===== config.mk =====
export PLATFORM = asap7
export DESIGN_NAME = cpu_int_rdy_ctrl
export DESIGN_NICKNAME = d
export VERILOG_FILES = /design/src/rtl/cpu_int_rdy_ctrl.sv
export SDC_FILE = /design/constraint.sdc
export NUM_CORES = 1
export LEC_CHECK = 0
export ABC_AREA = 1
export ABC_CLOCK_PERIOD_IN_PS = 580
export BUFFER_PORTS_ARGS = -buffer_cell BUFx2_ASAP7_75t_R
export CAP_MARGIN = 20
export CELL_PAD_IN_SITES_DETAIL_PLACEMENT = 0
export CELL_PAD_IN_SITES_GLOBAL_PLACEMENT = 1
export CORE_MARGIN = 1
export CORE_UTILIZATION = 25
export CORNER = WC
export DETAILED_ROUTE_END_ITERATION = 7
export PLACE_DENSITY_LB_ADDON = 0.1
export SETUP_SLACK_MARGIN = 5.0
export SLEW_MARGIN = 15
export SYNTH_ARGS = -nofsm -noshare
export SYNTH_HDL_FRONTEND = slang
export SYNTH_SLANG_ARGS = --single-unit

===== constraint.sdc =====
# times in ps, capacitances in fF
create_clock -name phi2 -period 580 [get_ports phi2]
set_clock_uncertainty 5 [all_clocks]
set_input_delay 29 -clock phi2 [delete_from_list [all_inputs] [get_ports phi2]]
set_output_delay 29 -clock phi2 [all_outputs]
set_load 5 [all_outputs]

===== src/rtl/cpu_int_rdy_ctrl.sv =====
// cpu_int_rdy_ctrl
// Interrupt and bus-ready controller that sits between a small CPU and its peripherals.
//   - Eight level-sensitive IRQ sources, each with an enable bit and a sticky pending bit.
//     Software clears a pending bit by writing 1 to it.
//   - One edge-triggered NMI with an enable bit, a sticky status bit and an acknowledge
//     handshake from the CPU.
//   - A RUN / WAIT_READ / HALTED machine that drives RDY and grants the bus to a DMA engine.
//     The CPU only honours RDY=0 on a read, so the grant waits until a read is seen.
//
// Register map (reg_addr):
//   0 IRQEN  : read/write interrupt enables
//   1 IRQST  : pending bits; write 1 to clear
//   2 NMICTL : bit0 nmi_en (r/w), bit7 NMI status (ro), write 1 to bit6 clears the status
//   3 PRIO   : lowest pending enabled index, or 8'h80 when idle (read-only)
//
// Optional build macro: IRQ_PRIO_EN
//   defined   -> PRIO is backed by a priority encoder
//   undefined -> PRIO reads 8'h00 and no encoder is built
// Writes to address 3 are always ignored.

module cpu_int_rdy_ctrl (
    input  logic       phi2,
    input  logic       rst,
    input  logic [7:0] irq_src,
    input  logic       nmi_src,
    input  logic       nmi_ack,
    input  logic       cpu_rw,
    input  logic       dma_req,
    input  logic       reg_we,
    input  logic [1:0] reg_addr,
    input  logic [7:0] reg_wdata,
    output logic [7:0] reg_rdata,
    output logic       nmi,
    output logic       irq,
    output logic       RDY,
    output logic       dma_gnt
);

    localparam logic [1:0] ADDR_IRQEN  = 2'd0;
    localparam logic [1:0] ADDR_IRQST  = 2'd1;
    localparam logic [1:0] ADDR_NMICTL = 2'd2;
    localparam logic [1:0] ADDR_PRIO   = 2'd3;

    localparam int NMI_EN_BIT   = 0;
    localparam int NMI_CLR_BIT  = 6;

    // ------------------------------------------------------------------
    // Register file state
    // ------------------------------------------------------------------
    logic [7:0] irq_en_reg;
    logic [7:0] irq_en_next;
    logic [7:0] irq_pend_reg;
    logic [7:0] irq_pend_next;
    logic       irq_reg;
    logic       irq_next;

    logic       nmi_en_reg;
    logic       nmi_stat_reg;
    logic       nmi_reg;
    logic [1:0] nmi_hist_reg;   // [0] = newest sample of nmi_src, [1] = the one before

    // Decoded write strobes
    logic       wr_irqen;
    logic       wr_irqst;
    logic       wr_nmictl;

    assign wr_irqen  = reg_we && (reg_addr == ADDR_IRQEN);
    assign wr_irqst  = reg_we && (reg_addr == ADDR_IRQST);
    assign wr_nmictl = reg_we && (reg_addr == ADDR_NMICTL);

    // Enable register takes the written value on the same edge
    assign irq_en_next = wr_irqen ? reg_wdata : irq_en_reg;

    // ------------------------------------------------------------------
    // Per-bit pending logic
    //   set    : source high while currently enabled (wins over W1C)
    //   clear  : software W1C on IRQST
    //   drop   : software writes the enable bit to 0 (dominant)
    // ------------------------------------------------------------------
    logic [7:0] pend_set;
    logic [7:0] pend_clr;
    logic [7:0] pend_drop;

    genvar gi;
    generate
        for (gi = 0; gi < 8; gi++) begin : g_pend
            assign pend_set[gi]      = irq_src[gi] & irq_en_reg[gi];
            assign pend_clr[gi]      = wr_irqst & reg_wdata[gi];
            assign pend_drop[gi]     = wr_irqen & ~reg_wdata[gi];
            assign irq_pend_next[gi] = ~pend_drop[gi] &
                                       (pend_set[gi] | (irq_pend_reg[gi] & ~pend_clr[gi]));
        end
    endgenerate

    // irq follows the state the pending/enable registers are about to take,
    // so a source pulse shows up on irq at the same edge that latches it.
    assign irq_next = |(irq_pend_next & irq_en_next);

    // Interrupt enable, pending and irq output registers
    always_ff @(posedge phi2) begin
        if (rst) begin
            irq_en_reg   <= 8'h00;
            irq_pend_reg <= 8'h00;
            irq_reg      <= 1'b0;
        end else begin
            irq_en_reg   <= irq_en_next;
            irq_pend_reg <= irq_pend_next;
            irq_reg      <= irq_next;
        end
    end

    // ------------------------------------------------------------------
    // NMI edge detection and handshake
    // A rising edge is two consecutive samples 0 then 1; the request is
    // raised on the edge after the second sample.
    // ------------------------------------------------------------------
    logic nmi_rise;
    logic nmi_fire;

    assign nmi_rise = nmi_hist_reg[0] & ~nmi_hist_reg[1];
    assign nmi_fire = nmi_rise & nmi_en_reg;

    // NMI sample history, enable, sticky status and request output
    always_ff @(posedge phi2) begin
        if (rst) begin
            nmi_hist_reg <= 2'b00;
            nmi_en_reg   <= 1'b0;
            nmi_stat_reg <= 1'b0;
            nmi_reg      <= 1'b0;
        end else begin
            nmi_hist_reg <= {nmi_hist_reg[0], nmi_src};

            if (wr_nmictl) begin
                nmi_en_reg <= reg_wdata[NMI_EN_BIT];
            end

            // A fresh edge beats a software clear of the status bit
            if (nmi_fire) begin
                nmi_stat_reg <= 1'b1;
            end else if (wr_nmictl && reg_wdata[NMI_CLR_BIT]) begin
                nmi_stat_reg <= 1'b0;
            end

            // A fresh edge in the ack cycle keeps the request asserted
            if (nmi_fire) begin
                nmi_reg <= 1'b1;
            end else if (nmi_ack) begin
                nmi_reg <= 1'b0;
            end
        end
    end

    // ------------------------------------------------------------------
    // RDY / DMA grant state machine
    // ------------------------------------------------------------------
    typedef enum logic [1:0] {
        ST_RUN       = 2'd0,
        ST_WAIT_READ = 2'd1,
        ST_HALTED    = 2'd2
    } bus_state_t;

    bus_state_t state_reg;
    logic       rdy_reg;
    logic       gnt_reg;

    // Bus ownership sequencing with registered RDY / dma_gnt
    always_ff @(posedge phi2) begin
        if (rst) begin
            state_reg <= ST_RUN;
            rdy_reg   <= 1'b1;
            gnt_reg   <= 1'b0;
        end else begin
            case (state_reg)
                ST_RUN: begin
                    if (dma_req) begin
                        state_reg <= ST_WAIT_READ;
                        rdy_reg   <= 1'b0;
                        gnt_reg   <= 1'b0;
                    end
                end
                ST_WAIT_READ: begin
                    // The CPU keeps running through writes; only a read cycle
                    // actually stalls it, so the grant waits for cpu_rw=1.
                    if (!dma_req) begin
                        state_reg <= ST_RUN;
                        rdy_reg   <= 1'b1;
                        gnt_reg   <= 1'b0;
                    end else if (cpu_rw) begin
                        state_reg <= ST_HALTED;
                        rdy_reg   <= 1'b0;
                        gnt_reg   <= 1'b1;
                    end
                end
                ST_HALTED: begin
                    if (!dma_req) begin
                        state_reg <= ST_RUN;
                        rdy_reg   <= 1'b1;
                        gnt_reg   <= 1'b0;
                    end
                end
                default: begin
                    state_reg <= ST_RUN;
                    rdy_reg   <= 1'b1;
                    gnt_reg   <= 1'b0;
                end
            endcase
        end
    end

    // ------------------------------------------------------------------
    // Priority readback
    // ------------------------------------------------------------------
    logic [7:0] prio_value;

`ifdef IRQ_PRIO_EN
    logic [7:0] irq_active;
    assign irq_active = irq_pend_reg & irq_en_reg;

    // Lowest-numbered active source wins; 8'h80 flags "nothing pending"
    always_comb begin
        prio_value = 8'h80;
        for (int i = 7; i >= 0; i--) begin
            if (irq_active[i]) begin
                prio_value = {5'b00000, 3'(i)};
            end
        end
    end
`else
    assign prio_value = 8'h00;
`endif

    // Combinational register readback
    always_comb begin
        reg_rdata = 8'h00;
        case (reg_addr)
            ADDR_IRQEN:  reg_rdata = irq_en_reg;
            ADDR_IRQST:  reg_rdata = irq_pend_reg;
            ADDR_NMICTL: reg_rdata = {nmi_stat_reg, 6'b000000, nmi_en_reg};
            ADDR_PRIO:   reg_rdata = prio_value;
            default:     reg_rdata = 8'h00;
        endcase
    end

    assign irq     = irq_reg;
    assign nmi     = nmi_reg;
    assign RDY     = rdy_reg;
    assign dma_gnt = gnt_reg;

endmodule


==> impl_metrics.env, run 1 <==
export IMPL_powerDensity_mw_per_mm2=2990
export IMPL_cts_resized=0
export IMPL_reg2reg_depth=7
export IMPL_min_period_over_period_pct=59.2
export IMPL_synthTopCellsByArea="DFFHQNx1 (32%), OAI21x1 (7.7%), AND2x2 (6.9%)"
export IMPL_relSlewSlack_pct=37.2
export IMPL_post_cts_setup_buffers=0
export IMPL_leakage_nw=321
export IMPL_insertion_delay_ps=76
export IMPL_vias=1595
export IMPL_clkTransAtPathRegs_ps=72
export IMPL_cts_max_level=1
export IMPL_ir_worst_vdd_mv=0.740
export IMPL_final_nets=244
export IMPL_arrival_ps=309
export IMPL_grt_usage_pct=4.47
export IMPL_cp_endpoint="reg_rdata[0]"
export IMPL_syn_area_per_cell_um2=0.124
export IMPL_post_route_drc_count=0
export IMPL_syn_area_um2=22.9
export IMPL_cts_buffer_depth=2
export IMPL_grt_pass1_vias=1663
export IMPL_syn2layout_area_growth_pct=18.2
export IMPL_maxCapViolCount=0
export IMPL_wire_per_inst_um=1.63
export IMPL_fin_crit_ps=343
export IMPL_synth_commonest_cells="INVx1 (27), DFFHQNx1 (25), AND2x2 (18)"
export IMPL_synth_cell_types=27
export IMPL_place_ws_ps=172
export IMPL_setup_worst_path_class="flip-flop to primary output"
export IMPL_drive_gt1_share_pct=43.1
export IMPL_critPathMaxStageDelay_ps=96
export IMPL_r2r_end="irq$_SDFF_PP0_"
export IMPL_cp_startpoint="nmi_en_reg$_SDFFE_PP0P_"
export IMPL_synth_most_common_cell="INVx1"
export IMPL_path_cells="INVx1 -> AND3x1 -> AO221x1 -> BUFx2"
export IMPL_setup_violations=0
export IMPL_synth_seq_cells=25
export IMPL_final_setup_worst_slack_ps=237
export IMPL_initial_utilization_pct=25.5
export IMPL_hold_class="input port to flip-flop"
export IMPL_yosys_area_top_type="DFFHQNx1"
export IMPL_async_reset_ff_share_pct=0
export IMPL_n_fill_cell=432
export IMPL_hpwl_um=361
export IMPL_yosys_warnings=1
export IMPL_critPathRequiredTime_ps=546
export IMPL_grt_first_pass_wirelength_um=772
export IMPL_die_area_um2=134
export IMPL_globalplace_congestion=0.516
export IMPL_core_um2=89.8
export IMPL_finish_utilization_pct=30.1
export IMPL_synth_nets=209
export IMPL_synth_seq_area_share_pct=31.9
export IMPL_final_max_slew_viol_count=0
export IMPL_crit_path_top_delay_cell="DFFHQNx1"
export IMPL_port_buffers=36
export IMPL_io_pins=37
export IMPL_via_per_inst=5.54
export IMPL_r2r_slack_ps=295
export IMPL_cts_sinks=25
export IMPL_rsz0062_at_grt="no"
export IMPL_wl_m4_um=27
export IMPL_crit_fanout=2
export IMPL_clockRootBuffer="BUFx2"
export IMPL_worst_pin_slew_ps=201
export IMPL_wl_m2_um=195
export IMPL_totalNegativeSetupSlack_ps=0
export IMPL_die_h_um=11.6
export IMPL_ant_nets=0
export IMPL_cp_buffers_inverters=2
export IMPL_synth_top_area_share_pct=31.9
export IMPL_drtIter0Drc=13
export IMPL_row_count=35
export IMPL_fmax_ghz=2.91
export IMPL_crit_family="flip-flops"
export IMPL_die_width_um=11.6
export IMPL_cts_inserted_buffers=3
export IMPL_hold_violations=0
export IMPL_outcome="finished clean"
export IMPL_r2r_start="irq_en_reg[0]$_SDFF_PP0_"
export IMPL_ys_flop_type="DFFHQNx1"
export IMPL_overflow=0
export IMPL_m3_length_um=217
export IMPL_netlist_instances=184
export IMPL_grt_max_degree=22
export IMPL_wl_um=470
export IMPL_diodes=0
export IMPL_start_kind="flip-flop"
export IMPL_dr_pass1_iters=2
export IMPL_end_kind="primary output"
export IMPL_cts_tree="done"
export IMPL_crit_cells=4
==> layout by cell type (no fill, tap or decap), types with 2 or more instances in the layout <==
master / instances
AND2x2: 18
AND3x1: 5
AO21x1: 2
AO221x1: 2
AO22x1: 6
AOI21x1: 11
BUFx2: 50
DFFHQNx1: 25
INVx1: 27
INVx2: 2
NAND2x1: 11
NAND2x2: 3
NAND3x1: 6
NAND3x2: 2
NOR2x1: 4
OA211x2: 9
OA21x2: 5
OAI21x1: 15
OR3x1: 9
==> power by group <==
group / total [W] / internal [W] / switching, W
sequential: 0.0000424 / 0.0000416 / 0.000000704
clock: 0.0000227 / 0.00000990 / 0.0000128
combinational: 0.0000159 / 0.00000633 / 0.00000928
==> cell type report <==
| class | count | area, um^2 | share of cell area [%] |
|---|---|---|---|
| Multi-Input combinational cell | 112 | 12.5 | 46.1 |
| Sequential cell | 25 | 7.29 | 27.0 |
| Timing Repair Buffer | 47 | 3.43 | 12.7 |
| Tap cell | 70 | 2.04 | 7.55 |
| Inverter | 30 | 1.39 | 5.12 |
| Clock buffer | 4 | 0.423 | 1.56 |
==> how the worst min path moves through the flow <==
stage	from	to	cells after the start
6_report	dma_req	RDY$_SDFFE_PP1P_	4
5_1_grt	dma_req	RDY$_SDFFE_PP1P_	4
4_1_cts	dma_req	RDY$_SDFFE_PP1P_	4
3_5_place_dp	rst	nmi$_SDFFE_PP0P_	2
3_3_place_gp	rst	nmi$_SDFFE_PP0P_	2
2_1_floorplan	nmi_src	nmi_hist_reg[0]$_SDFF_PP0_	1
==> layer usage <==
layer	share of wire, %	GRT usage [%]
M4	5.7	1.22
M6	0	0
M3	46	8.75
M5	6.4	2.06
M7	0	0
M2	41	9.81
==> logic make-up after synthesis <==
| logic type | synth area share (%) |
|---|---|
| compound gates | 25.6 |
| fa+ha+maj | 0.574 |
| buf+inv | 13.6 |
| flops | 31.9 |
| simple gates | 28.4 |
==> worst min-delay path, cell delays in order <==
cell	delay [ps]
BUFx2	19
BUFx2	27
MAJx2	34
NAND2x1	12
==> metrics by stage <==
step	hold WS (ps)	area, um^2	power [W]	cells
finish	4.94	27.0	0.0000810	288
global route	0.979	27.0	0.0000838	288
CTS	2.46	27.0	0.0000818	288
detailed placement	59.5	25.9	0.0000593	274
global placement	58.4	25.9	0.0000592	274
floorplan	35.0	22.9	0.0000559	184
==> what timing repair did <==
action	4_1_cts	5_1_grt
hold endpoints to repair	9	0
hold buffers	10	0
setup endpoints to repair	0	0
Note: power is estimated with default switching activity, not from simulation.
==> run 2, diff against run 1 <==
--- a/config.mk
+++ b/config.mk
@@ -5,8 +5,8 @@
 export SDC_FILE = /design/constraint.sdc
 export NUM_CORES = 1
 export LEC_CHECK = 0
-export ABC_AREA = 1
-export ABC_CLOCK_PERIOD_IN_PS = 580
+export ABC_AREA = 0
+export ABC_CLOCK_PERIOD_IN_PS = 300
 export BUFFER_PORTS_ARGS = -buffer_cell BUFx2_ASAP7_75t_R
 export CAP_MARGIN = 20
 export CELL_PAD_IN_SITES_DETAIL_PLACEMENT = 0
==> constraint.sdc (replaced) <==
# times in ps, capacitances in fF
create_clock -name phi2 -period 300 [get_ports phi2]
set_clock_uncertainty 5 [all_clocks]
set_input_delay 15 -clock phi2 [delete_from_list [all_inputs] [get_ports phi2]]
set_output_delay 15 -clock phi2 [all_outputs]
set_load 5 [all_outputs]
==> run 2 against run 1 <==
  * The run now ends with negative setup slack unresolved
  * Sequential power increased by 99%
  * Cell area up 26%
  * Synthesized cell count rose by 3.3%
  * Critical path depth is the same
  * First-iteration DRC count grew to 2.7 times the previous value
  * Sequential share of layout area fell by 5.6 points
  * Count of clock-buffer cells in the layout unchanged
  * Clock power up 95%
  * Total power is 130% higher
  * Die area is 5.2% higher
  * Cell count up 24%
  * Combinational power rose to 3.8 times the previous value
  * Largest power group unchanged
==> impl_metrics.env, run 2 <==
export IMPL_r2r_start="irq_pend_reg[4]$_SDFF_PP0_"
export IMPL_clockRootBuffer="BUFx2"
export IMPL_fin_crit_ps=324
export IMPL_setup_worst_path_class="flip-flop to primary output"
export IMPL_clkTransAtPathRegs_ps=71
export IMPL_ant_nets=0
export IMPL_wl_m4_um=30
export IMPL_cp_startpoint="nmi_stat_reg$_SDFFE_PP0P_"
export IMPL_crit_fanout=2
export IMPL_drtIter0Drc=35
export IMPL_cts_inserted_buffers=3
export IMPL_post_route_drc_count=0
export IMPL_grt_pass1_vias=2051
export IMPL_final_cell_mix="BUFx2 (91), DFFHQNx1 (25), INVx1 (24)"
export IMPL_syn_area_per_cell_um2=0.128
export IMPL_final_common_cell="BUFx2"
export IMPL_critPathRequiredTime_ps=280
export IMPL_die_h_um=11.9
export IMPL_hpwl_um=457
export IMPL_switching_share_pct=28.8
export IMPL_wl_m2_um=244
export IMPL_fmax_ghz=3.08
export IMPL_p_sw_w=0.0000544
export IMPL_setup_violations=7
export IMPL_insertion_delay_ps=77
export IMPL_m3_length_um=289
export IMPL_hold_class="input port to flip-flop"
export IMPL_globalplace_congestion=0.560
export IMPL_io_pins=37
export IMPL_cts_max_level=1
export IMPL_worst_pin_slew_ps=79.1
export IMPL_totalNegativeSetupSlack_ps=-157
export IMPL_hold_depth=5
export IMPL_grt_usage_pct=5.29
export IMPL_die_area_um2=141
export IMPL_synth_nets=215
export IMPL_leakage_nw=446
export IMPL_outcome="finished with violations"
export IMPL_ir_worst_vdd_mv=2.14
export IMPL_reg2reg_depth=6
export IMPL_row_count=36
export IMPL_synth_seq_cells=25
export IMPL_vias=2018
export IMPL_dr_pass1_iters=3
export IMPL_powerDensity_mw_per_mm2=5520
export IMPL_syn_area_um2=24.3
export IMPL_combPwrFrac_pct=31.8
export IMPL_initial_utilization_pct=25.4
export IMPL_maxCapViolCount=0
export IMPL_yosys_warnings=1
export IMPL_wire_per_inst_um=1.64
export IMPL_synth_seq_area_share_pct=30.0
export IMPL_synthTopCellsByArea="DFFHQNx1 (30%), OA211x2 (8.6%), OA31x2 (6.3%)"
export IMPL_cts_sinks=25
export IMPL_final_nets=311
export IMPL_grt_max_degree=16
export IMPL_diodes=0
export IMPL_arrival_ps=304
export IMPL_internal_power_w=0.000134
export IMPL_synth_cell_types=32
export IMPL_holdWs_ps=3.18
export IMPL_start_kind="flip-flop"
export IMPL_overflow=0
export IMPL_synth_top_area_share_pct=30.0
export IMPL_port_buffers=36
export IMPL_cts_buffer_depth=2
export IMPL_dp_cells=319
export IMPL_hold_violations=0
export IMPL_cts_tree="done"
export IMPL_core_um2=95.5
export IMPL_hp_start="cpu_rw"
export IMPL_grt_first_pass_wirelength_um=931
export IMPL_violations="negative setup slack"
export IMPL_seqPwrFrac_pct=44.7
export IMPL_wl_um=586
export IMPL_die_width_um=11.9
export IMPL_relSlewSlack_pct=75.3
export IMPL_netlist_instances=190
export IMPL_min_period_over_period_pct=108
export IMPL_synth_commonest_cells="INVx1 (28), DFFHQNx1 (25), BUFx2 (19)"
export IMPL_p_clk_share_pct=23.4
export IMPL_instances_no_fill=357
export IMPL_syn2layout_area_growth_pct=40.7
export IMPL_ys_flop_type="DFFHQNx1"
export IMPL_yosys_area_top_type="DFFHQNx1"
export IMPL_final_setup_worst_slack_ps=-24.4
export IMPL_end_kind="primary output"
export IMPL_rsz0062_at_grt="yes"
export IMPL_async_reset_ff_share_pct=0
export IMPL_final_max_slew_viol_count=0
export IMPL_place_ws_ps=-16.7
export IMPL_synth_most_common_cell="INVx1"
export IMPL_via_per_inst=5.65
export IMPL_drive_gt1_share_pct=61.4
==> run 2: cell count changes after synthesis, moves of 6 or more <==
cell     change
AOI21x1      -8
OA31x2       +7
BUFx2        +6
OR4x1        +6
OAI21x1     -15
OA211x2      +9
AND2x2      -14
NAND3x1      -6
==> run 2: layer usage <==
| metal | GRT usage [%] | share of wire [%] |
|---|---|---|
| M2 | 11.4 | 42 |
| M3 | 11.3 | 49 |
| M4 | 1.28 | 5.1 |
| M5 | 1.60 | 3.6 |
| M6 | 0 | 0 |
| M7 | 0 | 0 |
==> run 2: kinds of logic (layout without fill, tap and decap cells) <==
logic type / count (synthesis) / after routing / share of synthesized area, %
buffers and inverters: 57 / 152 / 17.2
AOI/OAI and AO/OA: 56 / 56 / 32.8
and+or+nand+nor: 51 / 51 / 19.3
DFF: 25 / 25 / 30.0
xor gates and xnor gates: 1 / 1 / 0.660
==> run 2: power groups by stage <==
stage / registers, W / clock network (W) / logic [W]
6_report: 0.0000845 / 0.0000442 / 0.0000601
5_1_grt: 0.0000848 / 0.0000480 / 0.0000630
4_1_cts: 0.0000844 / 0.0000453 / 0.0000595
3_5_place_dp: 0.0000877 / 0 / 0.0000518
3_3_place_gp: 0.0000877 / 0 / 0.0000511
2_1_floorplan: 0.0000877 / 0 / 0.0000364
==> run 2: worst paths after layout <==
kind	to	slack, ps
worst max register to register	irq$_SDFF_PP0_	-23
worst min register to register	nmi_hist_reg[1]$_SDFF_PP0_	76
worst max-delay path	reg_rdata[7]	-24
worst min-delay path	state_reg[0]$_SDFFE_PP0P_	3
==> run 2: cell type report <==
type                    count  area, um^2
repair buffers            117        10.0
inverters                  31        1.50
clock buffers               4       0.423
flip-flops and latches     25        7.29
fillers                   467        61.4
multi-input cells         108        12.9
well taps                  72        2.10
==> run 2: through the flow <==
stage	power (W)	util (%)	instance area, um^2
2_1_floorplan	0.000124	-	24.3
3_3_place_gp	0.000139	32.0	30.5
3_5_place_dp	0.000140	32.0	30.5
4_1_cts	0.000189	35.3	33.7
5_1_grt	0.000196	35.8	34.2
6_report	0.000189	35.8	34.2
==> run 2: critical path, stage by stage (launching register included) <==
cell	delay, ps
DFFHQNx1	94
AND2x2	37
AO21x1	34
OAI22x1	22
BUFx3	40
==> run 2: what timing repair did <==
action	CTS	global route
pin swaps	15	4
gates resized for setup	32	2
hold buffers	21	4
endpoints found under the setup margin	9	10
setup buffers	8	2
endpoints found under the hold margin	16	6
==> run 3, diff against run 2 <==
--- a/config.mk
+++ b/config.mk
@@ -6,12 +6,11 @@
 export NUM_CORES = 1
 export LEC_CHECK = 0
 export ABC_AREA = 0
-export ABC_CLOCK_PERIOD_IN_PS = 300
+export ABC_CLOCK_PERIOD_IN_PS = 370
 export BUFFER_PORTS_ARGS = -buffer_cell BUFx2_ASAP7_75t_R
 export CAP_MARGIN = 20
 export CELL_PAD_IN_SITES_DETAIL_PLACEMENT = 0
 export CELL_PAD_IN_SITES_GLOBAL_PLACEMENT = 1
-export CORE_MARGIN = 1
 export CORE_UTILIZATION = 25
 export CORNER = WC
 export DETAILED_ROUTE_END_ITERATION = 7
==> constraint.sdc (replaced) <==
# times in ps, capacitances in fF
create_clock -name phi2 -period 370 [get_ports phi2]
set_clock_uncertainty 5 [all_clocks]
set_input_delay 18.5 -clock phi2 [delete_from_list [all_inputs] [get_ports phi2]]
set_output_delay 18.5 -clock phi2 [all_outputs]
set_load 5 [all_outputs]
==> run 3 against run 2 <==
  * Via count down 10%
  * First-iteration DRC count up 2.9%
  * The flow now finishes without violations
  * Die area unchanged
  * Sequential power down 19%
  * Sequential share of layout area up 4.1 points
  * Register-to-register slack better by 78 ps
  * Non-clock buffer count down 55
  * Cell count down 15%
  * Count of clock-buffer cells in the layout unchanged
  * Critical endpoint is now reg_rdata[0]
==> impl_metrics.env, run 3 (same netlist as run 2, synthesis figures left out) <==
export IMPL_outcome="finished clean"
export IMPL_dp_cells=279
export IMPL_end_kind="primary output"
export IMPL_clkTransAtPathRegs_ps=72
export IMPL_row_count=36
export IMPL_drtIter0Drc=36
export IMPL_n_fill_cell=452
export IMPL_io_pins=37
export IMPL_instances_no_fill=302
export IMPL_leakage_nw=322
export IMPL_cts_max_level=1
export IMPL_hpwl_um=398
export IMPL_drive_gt1_share_pct=49.6
export IMPL_worst_pin_slew_ps=208
export IMPL_final_cell_mix="BUFx2 (63), INVx1 (28), DFFHQNx1 (25)"
export IMPL_grt_first_pass_wirelength_um=835
export IMPL_path_cells="AND2x2 -> AO21x1 -> OAI22x1 -> BUFx3"
export IMPL_globalplace_congestion=0.532
export IMPL_final_max_slew_viol_count=0
export IMPL_die_h_um=11.9
export IMPL_fmax_ghz=2.90
export IMPL_grt_max_degree=20
export IMPL_crit_path_top_delay_cell="DFFHQNx1"
export IMPL_diodes=0
export IMPL_m3_length_um=239
export IMPL_post_route_drc_count=0
export IMPL_setup_violations=0
export IMPL_cts_buffer_depth=2
export IMPL_die_width_um=11.9
export IMPL_initial_utilization_pct=25.4
export IMPL_critPathRequiredTime_ps=347
export IMPL_via_per_inst=5.98
export IMPL_cts_sinks=25
export IMPL_regArea_um2=7.29
export IMPL_hold_class="input port to flip-flop"
export IMPL_start_kind="flip-flop"
export IMPL_overflow=0
export IMPL_cts_inserted_buffers=3
export IMPL_critPathMaxStageDelay_ps=102
export IMPL_fin_crit_ps=345
export IMPL_insertion_delay_ps=77
export IMPL_relSlewSlack_pct=35.0
export IMPL_grt_usage_pct=4.72
export IMPL_crit_fanout=3
export IMPL_vias=1807
export IMPL_ir_worst_vdd_mv=1.14
export IMPL_min_period_over_period_pct=93.2
export IMPL_clockRootBuffer="BUFx2"
export IMPL_port_buffers=36
export IMPL_multiInputGateArea_um2=12.8
export IMPL_syn2layout_area_growth_pct=17.9
export IMPL_wire_per_inst_um=1.75
export IMPL_ant_nets=0
export IMPL_cts_tree="done"
export IMPL_wl_um=529
export IMPL_core_um2=95.5
export IMPL_final_nets=256
export IMPL_grt_pass1_vias=1733
export IMPL_wl_m4_um=37
export IMPL_rsz0062_at_grt="no"
export IMPL_die_area_um2=141
export IMPL_setup_worst_path_class="flip-flop to primary output"
export IMPL_maxCapViolCount=0
export IMPL_wl_m2_um=231
export IMPL_hold_violations=0
export IMPL_dr_pass1_iters=3
export IMPL_powerDensity_mw_per_mm2=4930
export IMPL_final_common_cell="BUFx2"
export IMPL_arrival_ps=321
export IMPL_totalNegativeSetupSlack_ps=0
[run 3: cell count changes in the layout (fill, tap and decap cells not counted)]
cell    delta
AO22x1     +2
AO22x2     -2
BUFx2     -28
BUFx3      -9
BUFx6f    -18
INVx1      +4
INVx2      -4
[run 3: worst paths after layout]
check | start | to | slack (ps) | cells after the start
worst max register to register | irq_pend_reg[1]$_SDFF_PP0_ | irq$_SDFF_PP0_ | 55 | 5
worst min register to register | nmi_hist_reg[0]$_SDFF_PP0_ | nmi_hist_reg[1]$_SDFF_PP0_ | 73 | 1
worst min-delay path | irq_src[2] | irq_pend_reg[2]$_SDFF_PP0_ | 4 | 3
worst max-delay path | nmi_en_reg$_SDFFE_PP0P_ | reg_rdata[0] | 25 | 4
[run 3: final cells by class]
class,instances,area share (%)
clock buffer,4,1.48
inverter,31,5.04
timing repair buffer,62,15.9
sequential,25,25.5
tap,72,7.33
multi-input combinational,108,44.8
[run 3: repair_timing]
item | 4_1_cts | 5_1_grt
gates resized for setup | 0 | 1
hold endpoints to repair | 15 | 1
setup endpoints to repair | 0 | 1
setup buffers | 0 | 2
hold buffers | 16 | 1
[run 3: power breakdown]
group	switching (W)	internal, W	leakage (nW)
Combinational	0.0000191	0.0000174	249
Clock	0.0000201	0.0000155	7.07
Sequential	0.00000204	0.0000667	66.5
[run 3: layer usage]
metal / track usage [%] / part of all wire [%]
M5: 1.51 / 3.8
M3: 8.85 / 45
M2: 11.3 / 44
M7: 0 / 0
M6: 0 / 0
M4: 1.48 / 7.0
[run 3: through the flow]
stage	total power [W]	util [%]	cell area (um^2)	setup WS (ps)	hold slack [ps]
detailed placement	0.000106	28.1	26.8	12.0	49.3
global placement	0.000106	28.1	26.8	15.5	48.8
global route	0.000146	30.0	28.6	11.7	0.800
floorplan	0.000101	-	24.3	69.0	16.4
CTS	0.000142	29.7	28.4	9.10	2.23
finish	0.000141	30.0	28.6	25.1	4.24
[run 3: worst max-delay path: cells and delay by family, from the launching register on]
kind / cells / cell delay [ps]
flops: 1 / 102
compound gates: 2 / 58
buf+inv: 1 / 43
simple gates: 1 / 41
